==> config.mk <==
export PLATFORM = asap7
export DESIGN_NAME = sync_elastic_fifo
export DESIGN_NICKNAME = d
export VERILOG_FILES = /design/src/rtl/sync_elastic_fifo.sv
export SDC_FILE = /design/constraint.sdc
export NUM_CORES = 1
export LEC_CHECK = 0
export BUFFER_PORTS_ARGS = -buffer_cell BUFx4_ASAP7_75t_R
export CORE_ASPECT_RATIO = 0.6
export CORE_MARGIN = 1
export CORE_UTILIZATION = 55
export CORNER = BC
export CTS_CLUSTER_SIZE = 8
export DETAILED_ROUTE_END_ITERATION = 10
export GPL_TIMING_DRIVEN = 0
export HOLD_SLACK_MARGIN = 8.0
export MAX_ROUTING_LAYER = M5
export PLACE_DENSITY_LB_ADDON = 0.12
export SLEW_MARGIN = 30
export SYNTH_ARGS = -nofsm -noshare
export SYNTH_HDL_FRONTEND = slang
export SYNTH_SLANG_ARGS = --single-unit
==> constraint.sdc <==
# times in ps, capacitances in fF
create_clock -name clk -period 360 [get_ports clk]
set_input_delay 90 -clock clk [delete_from_list [all_inputs] [get_ports clk]]
set_output_delay 90 -clock clk [all_outputs]
set_load 1 [all_outputs]
==> src/rtl/sync_elastic_fifo.sv <==
// Single-clock elastic FIFO with arbitrary depth, selectable registered or
// first-word-fall-through read, programmable almost-full/almost-empty
// thresholds, sticky overflow/underflow flags and a high-water-mark monitor.
module sync_elastic_fifo #(
   parameter int unsigned DATA_WIDTH = 8,
   parameter int unsigned DEPTH      = 16,
   parameter int unsigned FWFT       = 0,
   parameter int unsigned CNT_W      = $clog2(DEPTH + 1)
) (
   input  logic                  clk,
   input  logic                  rst_n,
   // write side
   input  logic                  wr_en,
   input  logic [DATA_WIDTH-1:0] wr_data,
   output logic                  full,
   output logic                  almost_full,
   // read side
   input  logic                  rd_en,
   output logic [DATA_WIDTH-1:0] rd_data,
   output logic                  rd_valid,
   output logic                  empty,
   output logic                  almost_empty,
   // occupancy and thresholds
   output logic [CNT_W-1:0]      count,
   input  logic [CNT_W-1:0]      af_thresh,
   input  logic [CNT_W-1:0]      ae_thresh,
   // error and monitor
   output logic                  overflow,
   output logic                  underflow,
   input  logic                  err_clr,
   output logic [CNT_W-1:0]      high_water,
   input  logic                  hw_clr
);

   localparam int unsigned PTR_W = (DEPTH > 1) ? $clog2(DEPTH) : 1;
   localparam logic [CNT_W-1:0] DEPTH_C  = CNT_W'(DEPTH);
   localparam logic [PTR_W-1:0] LAST_PTR = PTR_W'(DEPTH - 1);

   logic [DATA_WIDTH-1:0] mem [DEPTH];
   logic [PTR_W-1:0]      wr_ptr;
   logic [PTR_W-1:0]      rd_ptr;
   logic                  wr_acc;
   logic                  rd_acc;
   logic [CNT_W-1:0]      count_next;

   // Pointer increment with explicit wrap so non-power-of-2 depths work.
   function automatic logic [PTR_W-1:0] ptr_inc(input logic [PTR_W-1:0] p);
      return (p == LAST_PTR) ? '0 : p + PTR_W'(1);
   endfunction

   // Status flags, accept qualification and next occupancy from the count register.
   always_comb begin
      full         = (count == DEPTH_C);
      empty        = (count == '0);
      almost_full  = (count >= af_thresh);
      almost_empty = (count <= ae_thresh);
      wr_acc       = wr_en & ~full;
      rd_acc       = rd_en & ~empty;
      count_next   = count + CNT_W'(wr_acc) - CNT_W'(rd_acc);
   end

   // Pointers and occupancy.
   always_ff @(posedge clk or negedge rst_n) begin
      if (!rst_n) begin
         wr_ptr <= '0;
         rd_ptr <= '0;
         count  <= '0;
      end else begin
         if (wr_acc) wr_ptr <= ptr_inc(wr_ptr);
         if (rd_acc) rd_ptr <= ptr_inc(rd_ptr);
         count <= count_next;
      end
   end

   // Storage array; contents are intentionally not reset.
   always_ff @(posedge clk) begin
      if (wr_acc) mem[wr_ptr] <= wr_data;
   end

   // Sticky error flags; a new error in the clearing cycle keeps the flag set.
   always_ff @(posedge clk or negedge rst_n) begin
      if (!rst_n) begin
         overflow  <= 1'b0;
         underflow <= 1'b0;
      end else begin
         if (wr_en & full)  overflow <= 1'b1;
         else if (err_clr)  overflow <= 1'b0;
         if (rd_en & empty) underflow <= 1'b1;
         else if (err_clr)  underflow <= 1'b0;
      end
   end

   // High-water mark of occupancy; clearing reloads it with the new occupancy.
   always_ff @(posedge clk or negedge rst_n) begin
      if (!rst_n) begin
         high_water <= '0;
      end else if (hw_clr || (count_next > high_water)) begin
         high_water <= count_next;
      end
   end

   generate
      if (FWFT != 0) begin : g_fwft
         // Head word is presented directly; zero when there is nothing to show.
         always_comb begin
            rd_valid = ~empty;
            rd_data  = empty ? '0 : mem[rd_ptr];
         end
      end else begin : g_reg
         // Registered read: data appears one cycle after an accepted read.
         always_ff @(posedge clk or negedge rst_n) begin
            if (!rst_n) begin
               rd_valid <= 1'b0;
               rd_data  <= '0;
            end else begin
               rd_valid <= rd_acc;
               if (rd_acc) rd_data <= mem[rd_ptr];
            end
         end
      end
   endgenerate

endmodule

==> metrics list, run 1 <==
* Worst slew pin tran: 60.5 ps
- Before antenna repair, the detailed router went through 4 iterations.
* Post-synthesis average cell area: 0.129 um^2
- Power per cell area: roughly 34000 nW/um^2
- The design draws about 4.3 mW.
* Horizontal extent of the die: 20.3 um
- The min-delay analysis places its worst path in the category in2async.
- Register cell area after layout: 48.3 um^2
* Number of cell instances on the worst register-to-register path: 15
- Wire length of the first global-routing pass: 3760 um
* Number of instances in the synthesized netlist: approximately 850
- Hold slack final: about 36 ps
* Footprint of the multi-input gates: 53.4 um^2
- Maximum fanout along the worst path: 12
- Number of H-tree levels: 4
- CP delay by family, top: simple AND/OR/NAND/NOR gates
- Counting distinct cell types in the post-synthesis netlist gives 35.
- Overall via count from detail_route: 7971
- Total number of nets in the final design: 981
- Via count of the first global-routing pass: between 7000 and 8000
* Area added between synthesis and finish: 13.2%
* Number of hold violations in the final report: 0
- Of the cells placed in the final design, the portion with a size suffix greater than 1 is 0.334.
- Maximum clock frequency: 2860 MHz
* WL M3: roughly 1100 um
- The clock passes through at most 2 buffers.
* Ports placed on the boundary: 49
- For this design, the sink count on the clock tree is roughly 160.
* Highest ir drop seen on vdd: 9.87 mV
- In the synthesized netlist the async set-or-reset flop fraction comes to 0.185.
- Summing all placed instances gives a cell area of 119 um^2.
- Critical Path Slowest Stage Cell: DFFASRHQNx1_ASAP7_75t_R
* M4 wire length: 375 um
* Number of diodes added for antenna fixing: 0
* Largest net degree at the start of global routing: 30
- In the post-route analysis, the smallest setup slack over all paths is 10.2 ps.
- Across the run, the number of max-cap violations was 0.
- Subtracting the final worst setup slack from the clock period gives 350 ps.
- Counting tap cells, the placed design contains a total of between 1000 and 1500 instances.
- For this run, the slowest stage of the critical path takes 42 ps.
- Of the total power, the clock network draws 0.142.
- The detailed router finished its first iteration with about 220 violations.
- After the flow finishes, the layout carries non-filler instances totaling 1049.
- Number of remaining DRC errors: 0
- For the final routed database, the setup TNS stands at 0 ps.
- The flow ran to the end, and the final reports show no timing, DRC or antenna violations.
- Crit path cell chain: BUFx6f -> AND5x2 -> OR2x2 -> BUFx6f -> INVx4 -> AND2x4 -> FAx1 -> XNOR2x2 -> XNOR2x2 -> MAJx2 -> OA21x2 -> MAJx2 -> OAI21x1 -> BUFx3 -> AOI21x1
- On the final layout, the worst clock skew is around 4.0 ps.
* Area of the mapped netlist: 110 um^2
* Internal cell power: 2.79 mW
* Number of fillers in the final layout: roughly 1000
- Core region area: 197 um^2
- FF+latch count, synth: 157
- The detailed router put a total of 1000 um of wire on M2.
- Dividing the detail-routed via count by the number of cells gives about 7.6.
- Post-placement worst setup slack: -22.6 ps
- For this block, the routed nets add up to 2470 um of wire.
- In this run the tightest slew margin relative to its limit is 0.811.
- Of the total power, registers draw 0.362.
- TritonCTS clock tree: built
- Setup violations remaining at the end of the flow were counted as 0.
- The total overflow left after global routing is 0.
- The max-slew violation count came to 0.
* Vertical die dimension: 13.0 um
- The critical path crosses 15 cells after its start point.
* Setup crit end kind: flip-flop
- Fraction of power consumed by combinational cells: 0.495
- Switch share: 0.344
* Sequential area share after synthesis: 0.439
- Worst-Skew Late Latency: 64 ps
- Inserted Clock Buffers: 17
- At the worst endpoint, the required time is 407 ps.
* Drt wl/cell: between 2 and 2.5 um
- Startpoint-to-endpoint class of the critical path: reg2reg
* Setup repair after global routing missed its margin: false
- The congestion estimate from routability-driven global placement came to slightly above 0.7.
- STA puts the critical path data arrival time at 397 ps.
- Detailed placement finished with a half-perimeter wire length of 1820 um.
* Flip-flop cell with the highest count after synthesis: DFFHQNx1_ASAP7_75t_R
- Total Routing Usage GR: 0.151
* Final period utilization: 0.972
* Final standard cell area without fillers: 124 um^2
- For this design the total switching power over the nets is between 1 and 1.5 mW.
- The initial utilization of the core area, before any placement, comes to 0.559.
- The number of buffers and inverters on the critical path is 4.
- Fraction of the core area covered by cells at the end of the flow: 0.633
- The floorplan has 40 rows.
- In this run the remaining antenna-violating nets after routing total 0.
- Clock edge transition at the registers on the reported setup and hold paths: approximately 12 ps
* Clock Root Buffer: BUFx4_ASAP7_75t_R
- For this run, the number of Yosys warnings is 1.
- In this run the tool buffered the top-level ports with 47 buffer cells.
- The analysis attributes to cell leakage a power of 74.8 nW.
- The floorplan step defined a die boundary enclosing 262 um^2.
- Startpoint kind of the worst setup timing path: flip-flop
## cell usage in the layout, fill, tap and decap left out, drive strengths merged
| cell | count |
|---|---|
| BUF | 143 |
| AO21 | 139 |
| DFFHQN | 128 |
| NOR2 | 106 |
| INV | 83 |
| NAND2 | 66 |
| OA21 | 49 |
| AND2 | 44 |
| OA211 | 42 |
| DFFASRHQN | 29 |
| TIEHI | 29 |
| OR3 | 28 |
| AND3 | 23 |
| OAI21 | 16 |
| MAJ | 11 |
| XNOR2 | 10 |
| OR2 | 6 |
| OR5 | 3 |
| AOI21 | 2 |
| AO32 | 2 |
| AND5 | 2 |
| AND4 | 2 |
| OR4 | 1 |
| NOR3 | 1 |
| NAND3 | 1 |
| OA22 | 1 |
| AO22 | 1 |
| FA | 1 |
## final cells by class
class / instances / share of cell area
multi-input cells: 557 / 0.429
flip-flops and latches: 157 / 0.388
repair buffers: 57 / 0.0456
plain buffers: 62 / 0.0403
clock buffers: 24 / 0.0352
inverters: 75 / 0.0271
well taps: 80 / 0.0187
tie cells: 29 / 0.0102
clock inverters: 8 / 0.00527
## layer usage
metal  part of all wire  vias up  GRT usage
M6                    0        0          -
M4                 0.15       49     0.0545
M1                    -     2991          -
M5                0.013        0     0.0188
M3                 0.43      555      0.208
M2                 0.41     4376      0.290
M7                    0        -          -
## synth_stat cells (3+ instances only)
master                   instances  area share
OA21x2_ASAP7_75t_R              49       0.045
NOR2x1_ASAP7_75t_R             104       0.083
AO21x1_ASAP7_75t_R             136        0.11
OAI21x1_ASAP7_75t_R             16       0.017
XNOR2x2_ASAP7_75t_R             10       0.015
BUFx2_ASAP7_75t_R               58       0.038
OR2x2_ASAP7_75t_R                6      0.0048
OA211x2_ASAP7_75t_R             42       0.045
AND3x1_ASAP7_75t_R              23       0.018
BUFx6f_ASAP7_75t_R               4      0.0053
MAJx2_ASAP7_75t_R               11       0.013
DFFHQNx1_ASAP7_75t_R           128        0.34
NAND2x1_ASAP7_75t_R             66       0.053
OR5x1_ASAP7_75t_R                3      0.0032
OR3x1_ASAP7_75t_R               28       0.022
AO21x2_ASAP7_75t_R               3      0.0028
AND2x2_ASAP7_75t_R              44       0.035
INVx1_ASAP7_75t_R               74       0.029
DFFASRHQNx1_ASAP7_75t_R         29        0.10
## path summary, 6_finish.rpt
path / start / to / slack, ps
max: count[1]$_DFF_PN0_ / high_water[2]$_DFFE_PN0P_ / 10
min: rst_n / count[2]$_DFF_PN0_ / 36
max reg2reg: count[1]$_DFF_PN0_ / high_water[2]$_DFFE_PN0P_ / 10
min reg2reg: mem[13][3]$_DFFE_PP_ / mem[13][3]$_DFFE_PP_ / 46
max in group asynchronous: rst_n / rd_ptr[1]$_DFFE_PN0P_ / 305
min in group clk: rd_en / underflow$_DFFE_PN0P_ / 44
## timing repair
| item | CTS | global route |
|---|---|---|
| hold buffers | 0 | 0 |
| setup buffers | 2 | 8 |
| resized for setup | 0 | 1 |
| endpoints found under the setup margin | 4 | 5 |
| pin swaps | 1 | 4 |
## power groups by stage
stage	registers (mW)	clock network (mW)	logic, mW
floorplan	1.54	0	1.74
global placement	1.56	0	2.01
detailed placement	1.56	0	2.04
CTS	1.55	0.609	2.05
global route	1.56	0.630	2.18
finish	1.54	0.606	2.11
## cells by family (layout without fill, tap and decap cells)
group | count (synthesis) | after routing | share of synthesized area
XOR/XNOR | 10 | 10 | 0.0146
AND/OR/NAND/NOR | 283 | 283 | 0.231
buffers and inverters | 138 | 226 | 0.0748
flip-flops | 157 | 157 | 0.439
AO/OA/AOI/OAI | 252 | 252 | 0.225
adder cells (fa/ha/maj) | 12 | 12 | 0.0150
other | 1 | 29 | 0.000398
## state kept, by name (all words and copies together) (netlist names)
| name | cells |
|---|---|
| count | 5 |
| high_water | 5 |
| mem | 128 |
| overflow | 1 |
| rd_data | 8 |
| rd_ptr | 4 |
| rd_valid | 1 |
| underflow | 1 |
| wr_ptr | 4 |
Power figures use the tool's default switching activity.
==> run 2: changes to the inputs <==
--- a/config.mk
+++ b/config.mk
@@ -10,7 +10,6 @@
 export CORE_MARGIN = 1
 export CORE_UTILIZATION = 55
 export CORNER = BC
-export CTS_CLUSTER_SIZE = 8
 export DETAILED_ROUTE_END_ITERATION = 10
 export GPL_TIMING_DRIVEN = 0
 export HOLD_SLACK_MARGIN = 8.0
==> constraint.sdc (replaced) <==
# times in ps, capacitances in fF
create_clock -name clk -period 360 [get_ports clk]
set_input_delay 54 -clock clk [delete_from_list [all_inputs] [get_ports clk]]
set_output_delay 54 -clock clk [all_outputs]
set_load 1 [all_outputs]
==> metrics list, run 2 (synthesis results as in run 1) <==
- The run finished with clean final reports.
- Summed over all layers, the routed wires come to 2420 um.
- The die is 13.0 um tall.
* Avg Vias per Cell: 7.39
- Internal cell power: 2.84 mW
- Worst slew pin tran: 61.3 ps
* Power per cell area: 34400 nW/um^2
* Ports placed on the boundary: between 40 and 50
- The number of global-route vias before repair came to 6996.
- Area added between synthesis and finish: 13.2%
* Leakage power: about 75 nW
* Switch share: 0.336
- Clock Root Buffer: BUFx4_ASAP7_75t_R
* Routability cong.: 0.684
- Headroom to the max-slew limit came out at 0.809.
- Maximum fanout along the worst path: 10
- Number of nets with antenna violations after detailed routing: 0
- TritonCTS built the clock tree.
* Crit path cell chain: BUFx6f -> AND5x2 -> OR2x6 -> INVx2 -> BUFx3 -> AND2x2 -> FAx1 -> BUFx3 -> MAJx2 -> MAJx2 -> OA21x2 -> MAJx2 -> OAI21x1 -> AO21x2
* First-iteration detailed-routing DRC count: 160
* Crit path required time: about 410 ps
- Max-cap violations in this run came to 0.
* Final worst clock skew: 5.84 ps
* Total Routing Usage GR: 0.150
- Net Switching: 1.44 mW
- Entering global routing, the biggest net connects 30 pins.
* Setup crit end kind: flip-flop
* Fraction of power consumed by combinational cells: 0.486
- Worst min-delay path category: in2reg
- Most common cell after layout, fill and taps aside: AO21x1_ASAP7_75t_R
* Max-slew violation count: 0
- The library cells used most frequently in the layout, excluding fill and tap cells, are 136 x AO21x1_ASAP7_75t_R, 128 x DFFHQNx1_ASAP7_75t_R, 104 x NOR2x1_ASAP7_75t_R.
- Of the cells placed in the final design, the portion with a size suffix greater than 1 is 0.331.
- Startpoint-to-endpoint class of the critical path: reg2reg
- Startpoint kind of the worst setup timing path: flip-flop
* Final period demand of the worst path: 354 ps
* Total power: 4.28 mW
* Wire length of the first global-routing pass: 3710 um
* Area of the die: 262 um^2
- Horizontal extent of the die: 20.3 um
- Overall via count from detail_route: approximately 7700
* Number of hold violations in the final report: 0
- Buffers placed on the I/O ports in this run total 47.
- Max reg flops: between 100 and 150
- The clock passes through at most 2 buffers.
* Inst Count DP: 1008
* Most flops, register: mem
- The count of cells in the finished layout, fillers not included, comes to 1045.
- Number of iterations in the first detailed-routing pass: 4
- In this run the standard cell core region covers 197 um^2.
- After routing, the total negative slack on setup checks comes to 0 ps.
- Most frequent cell on the critical path: MAJx2_ASAP7_75t_R
- Number of H-tree levels: 4
* Number of clock sinks seen by CTS: 157
* Highest cell delay on the worst timing path: 42 ps
- The later pin in the worst-skew pair is clocked with a latency of ~65 ps.
* CP arrival: 402 ps
* Drt wl/cell: 2.32 um
* Power share of the sequential group: 0.361
- Final period utilization: 0.983
- Highest ir drop seen on vdd: 9.21 mV
- Estimated wirelength of the detail-placed design: 1780 um
- For this design, the slowest cell found on the critical path is DFFASRHQNx1_ASAP7_75t_R.
* Number of fillers in the final layout: about 960
- The initial utilization of the core area, before any placement, comes to 0.559.
- The number of antenna diodes in the final layout is 0.
- In this run, CTS created clock tree buffers numbering 17.
- The share of total power dissipated in the clock network is 0.153.
- Number of remaining DRC errors: 0
* Rows: 40
- Maximum clock frequency: between 2000 and 3000 MHz
* Total number of nets in the final design: 979
* Count of final setup violators: 0
* Clock edge transition at the registers on the reported setup and hold paths: 13 ps
* Biggest registers after layout: mem (128), rd_data (8)
* Total congestion overflow: 0
run 2: changes by cell type in the layout (fill, tap and decap cells not counted), moves of 2 or more:
cell                change
BUFx6f_ASAP7_75t_R      -2
INVx3_ASAP7_75t_R       -4
BUFx12_ASAP7_75t_R      +2
BUFx2_ASAP7_75t_R       +5
BUFx3_ASAP7_75t_R       -4
run 2: worst max-delay path, delay by kind of cell (launching register included):
kind,cells,cell delay [ps]
AO/OA/AOI/OAI,3,49
adder cells (fa/ha/maj),4,106
buffers and inverters,4,64
flip-flops,1,42
AND/OR/NAND/NOR,3,72
run 2: routing by layer:
layer	vias to the layer above	share of wire	wire length, um	GRT usage
M7	-	0	0	-
M4	35	0.14	329	0.0441
M6	0	0	0	-
M5	0	0.012	29	0.0190
M2	4204	0.42	1020	0.296
M3	502	0.43	1050	0.206
M1	2985	-	-	-
run 2: final timing paths:
kind / depth (start not counted) / slack, ps / start / endpoint
worst max register to register: 14 / 6 / count[2]$_DFF_PN0_ / high_water[3]$_DFFE_PN0P_
worst min-delay path: 3 / 13 / hw_clr / high_water[4]$_DFFE_PN0P_
worst max-delay path: 14 / 6 / count[2]$_DFF_PN0_ / high_water[3]$_DFFE_PN0P_
worst min register to register: 1 / 45 / high_water[2]$_DFFE_PN0P_ / high_water[2]$_DFFE_PN0P_
max in group asynchronous: 3 / 317 / rst_n / rd_ptr[3]$_DFFE_PN0P_
min in group asynchronous: 3 / 21 / rst_n / count[2]$_DFF_PN0_
run 2: timing repair:
| action | CTS | global route |
|---|---|---|
| endpoints found under the setup margin | 4 | 4 |
| hold endpoints to repair | 29 | 1 |
| hold buffers | 1 | 1 |
| gates resized for setup | 1 | 1 |
| setup buffers | 5 | 1 |
| pin swaps | 2 | 2 |
run 2: cell type report:
class                   instances  area [um^2]  area share
clock inverters                 3        0.219     0.00176
repair buffers                 55         5.47      0.0439
inverters                      75         3.31      0.0266
plain buffers                  62         4.87      0.0391
flip-flops and latches        157         48.3       0.388
clock buffers                  27         5.23      0.0421
well taps                      80         2.33      0.0187
tie cells                      29         1.27      0.0102
multi-input cells             557         53.5       0.429
run 2: power by group through the flow:
stage,registers [mW],clock network (mW),logic (mW)
after floorplan,1.54,0,1.74
after global placement,1.56,0,2.01
after detailed placement,1.56,0,2.03
after CTS,1.54,0.660,2.06
after global routing,1.56,0.680,2.16
final,1.54,0.656,2.08
run 2: stage by stage:
stage                     hold slack [ps]  cell area [um^2]  setup WS, ps  utilization
after global placement               43.1               118         -18.9        0.602
after global routing                 9.41               124        -0.431        0.633
after detailed placement             44.9               118         -26.1        0.602
final                                13.4               124          6.17        0.633
after floorplan                      37.1               111          2.80            -
after CTS                            10.6               124          1.70        0.632
==> run 3: changes to the inputs <==
--- a/config.mk
+++ b/config.mk
@@ -5,6 +5,7 @@
 export SDC_FILE = /design/constraint.sdc
 export NUM_CORES = 1
 export LEC_CHECK = 0
+export ABC_AREA = 1
 export BUFFER_PORTS_ARGS = -buffer_cell BUFx4_ASAP7_75t_R
 export CORE_ASPECT_RATIO = 0.6
 export CORE_MARGIN = 1
==> metrics list, run 3 <==
* Number of diodes added for antenna fixing: 0
- Summing every instance area after synthesis gives roughly 110 um^2.
- Setup slack after layout: 23.7 ps
- The worst setup path is launched from a flip-flop.
* IO Port Bufs: 48
* Leakage power: about 72 nW
* Estimated wirelength of the detail-placed design: approximately 1900 um
* Crit path required time: about 410 ps
* Distinct cell type count of the synthesized netlist: 38
* Library cell occupying the most area in the post-synthesis netlist: DFFHQNx1_ASAP7_75t_R
- The floorplan step set the die width to 20.2 um.
- On the worst path, the slowest cell contributes a delay of between 50 and 60 ps.
- FF+latch count, synth: 157
* Total Routing Usage GR: 0.157
- Worst r2r dst: high_water[0]$_DFFE_PN0P_
* Inst Count DP: a little under 1000
- Final period utilization: 0.934
- Fill cells in the final layout number 971.
- Synthesis handed over a netlist of just over 800 instances.
* Most common cell after layout, fill and taps aside: OA21x2_ASAP7_75t_R
* Total congestion overflow: 0
* Dpl cell area: approximately 120 um^2
* Largest net degree at the start of global routing: 30
- Routability cong.: 0.707
- Max-slew violation count: 0
- Count of final setup violators: 0
* Crit path cell chain: NAND2x2 -> NOR2x2 -> AOI21x1 -> XOR2x2 -> NAND2x1 -> FAx1 -> INVx1 -> AO21x1 -> AND2x2 -> XOR2x2 -> INVx2 -> AO21x1 -> INVx2 -> NAND3x1 -> NAND2x2
- Drt wl/cell: 2.52 um
* Area added between synthesis and finish: 13.4%
- For the pin with the worst max-slew slack, the measured transition is 77.6 ps.
- Post-synthesis average cell area: 0.135 um^2
- Setup repair after global routing missed its margin: false
- Maximum fanout along the worst path: 5
- Clock edge transition at the registers on the reported setup and hold paths: 12 ps
- Number of iterations in the first detailed-routing pass: 4
- By count the netlist is led by 156 x OA21x2_ASAP7_75t_R, 150 x NAND2x1_ASAP7_75t_R, 128 x DFFHQNx1_ASAP7_75t_R, 83 x AO21x1_ASAP7_75t_R, 63 x INVx1_ASAP7_75t_R.
- Most flops, register: mem
- In this run the standard cell core region covers 197 um^2.
* Share of post-route cells with drive strength above 1: 0.372
* Critical Path Slowest Stage Cell: DFFASRHQNx1_ASAP7_75t_R
- For this run, the top clock speed supported by timing is 2970 MHz.
- Max transition margin: 0.757
- Startpoint of the lowest-slack hold path: rd_en
* Inserted Clock Buffers: 17
- Non-filler instance count after layout: around 1000
- For the worst-skew pair, the clock arrives at the later sink with an insertion delay of 66 ps.
- First-iteration detailed-routing DRC count: 170
- Total number of nets in the final design: 942
* Post-synth ARST share: 0.185
- In the routed design, unresolved DRC markers number 0.
- Number of nets with antenna violations after detailed routing: 0
* Final standard cell area without fillers: 124 um^2
* Max reg flops: 128
- Run status: finished, final reports clean
- The min-delay analysis places its worst path in the category in2reg.
* Final worst clock skew: between 6 and 7 ps
* Startpoint-to-endpoint class of the critical path: reg2reg
- Sequential area share after synthesis: 0.440
- R2R Setup Slk: between 20 and 25 ps
* Rows: 40
- Warnings from Yosys: 1
* Number of cell instances on the worst register-to-register path: 15
- The initial utilization of the core area, before any placement, comes to 0.558.
- Clock Root Buffer: BUFx4_ASAP7_75t_R
- Most common cell in the netlist: OA21x2_ASAP7_75t_R
- 49 I/O pins were placed.
- Max-cap violations: 0
* Power per cell area: about 34000 nW/um^2
- The die covers 262 um^2.
* Biggest registers after layout: mem (128), rd_data (8)
- Post-placement worst setup slack: -52.6 ps
* Start point of the critical path: count[0]$_DFF_PN0_
- Leaving out fill and tap cells, the most frequent cells in the layout are 156 x OA21x2_ASAP7_75t_R, 150 x NAND2x1_ASAP7_75t_R, 128 x DFFHQNx1_ASAP7_75t_R.
- Among all flip-flop cells after synthesis, the most frequent one is DFFHQNx1_ASAP7_75t_R.
* Setup crit end kind: flip-flop
- Across the VDD grid, the largest voltage drop is 11.3 mV.
- Proportion of netlist area held by the largest area contributor: 0.340
- Clock buffer depth: 2
* Avg Vias per Cell: between 7 and 8
- For the worst setup path, the data arrival time is 385 ps.
- Number of hold violations in the final report: 0
- The worst register-to-register path begins at count[0]$_DFF_PN0_.
- Fraction of the core area covered by cells at the end of the flow: 0.633
- Critical path capture point: high_water[0]$_DFFE_PN0P_
* Via count of the first global-routing pass: 6913
* Overall via count from detail_route: approximately 7800
- Number of clock sinks seen by CTS: 157
* TritonCTS clock tree: built
* Cells taking the most area after synthesis: DFFHQNx1_ASAP7_75t_R 34%, OA21x2_ASAP7_75t_R 15%, NAND2x1_ASAP7_75t_R 12%
- CTS built an H-tree with a depth of 4.
* Wire length of the first global-routing pass: ~3800 um
* Final TNS setup: 0 ps
* Vertical die dimension: 12.9 um
* Total wire length: 2550 um
* Final period demand of the worst path: between 300 and 400 ps
[run 3: cell types whose count changed in the layout (fill, tap and decap cells not counted), moves of 14 or more]
| cell | change |
|---|---|
| AOI21x1_ASAP7_75t_R | +14 |
| OA211x2_ASAP7_75t_R | -37 |
| OA21x2_ASAP7_75t_R | +107 |
| NOR2x1_ASAP7_75t_R | -73 |
| BUFx2_ASAP7_75t_R | -14 |
| AO21x1_ASAP7_75t_R | -53 |
| NAND2x1_ASAP7_75t_R | +84 |
| AND2x2_ASAP7_75t_R | -34 |
| OR3x1_ASAP7_75t_R | -28 |
[run 3: what timing repair did]
item / CTS / global route
resized for setup: 1 / 2
endpoints found under the setup margin: 5 / 4
setup buffers: 5 / 2
cloned: 0 / 0
hold buffers: 1 / 1
pin swaps: 1 / 1
hold endpoints to repair: 29 / 1
[run 3: layout make-up]
cell class	count	area, um^2	area share
inverters	69	3.16	0.0254
repair buffers	57	5.66	0.0455
clock inverters	3	0.219	0.00176
plain buffers	45	3.60	0.0289
flip-flops and latches	157	48.3	0.388
clock buffers	28	5.16	0.0415
tie cells	29	1.27	0.0102
multi-input cells	541	54.7	0.440
well taps	80	2.33	0.0188
[run 3: how the worst min path moves through the flow]
stage,slack [ps],cells after the start,to
3_5_place_dp,39,1,rd_data[3]$_DFFE_PN0P_
3_3_place_gp,38,1,rd_data[3]$_DFFE_PN0P_
2_1_floorplan,37,1,rd_data[3]$_DFFE_PN0P_
5_1_grt,9,2,mem[8][2]$_DFFE_PP_
4_1_cts,11,2,underflow$_DFFE_PN0P_
6_report,13,2,underflow$_DFFE_PN0P_
[run 3: critical path, delay by kind of cell (launching register included)]
family | cells | cell delay [ps]
XOR/XNOR | 2 | 57
flip-flops | 1 | 52
AO/OA/AOI/OAI | 3 | 66
AND/OR/NAND/NOR | 6 | 80
adder cells (fa/ha/maj) | 1 | 20
buffers and inverters | 3 | 42
[run 3: cell families after synthesis]
logic type,Yosys count,synth area share
compound gates,301,0.287
flops,157,0.440
simple gates,226,0.192
fa+ha+maj,4,0.00545
other cells,1,0.000399
buf+inv,114,0.0611
xor+xnor,10,0.0146
[run 3: layer usage]
layer | wire [um] | track usage
M6 | 0 | -
M2 | 1090 | 0.316
M7 | 0 | -
M3 | 1060 | 0.207
M5 | 43 | 0.0225
M4 | 346 | 0.0487
[run 3: stage by stage]
step | hold WS (ps) | power (mW)
floorplan | 36.9 | 3.16
global route | 9.39 | 4.31
finish | 12.5 | 4.19
CTS | 11.1 | 4.17
global placement | 38.0 | 3.49
detailed placement | 38.6 | 3.52
[run 3: report_power, final]
part           internal, mW  switching (mW)
Combinational          1.06            1.02
Clock                 0.395           0.251
Sequential             1.22           0.230
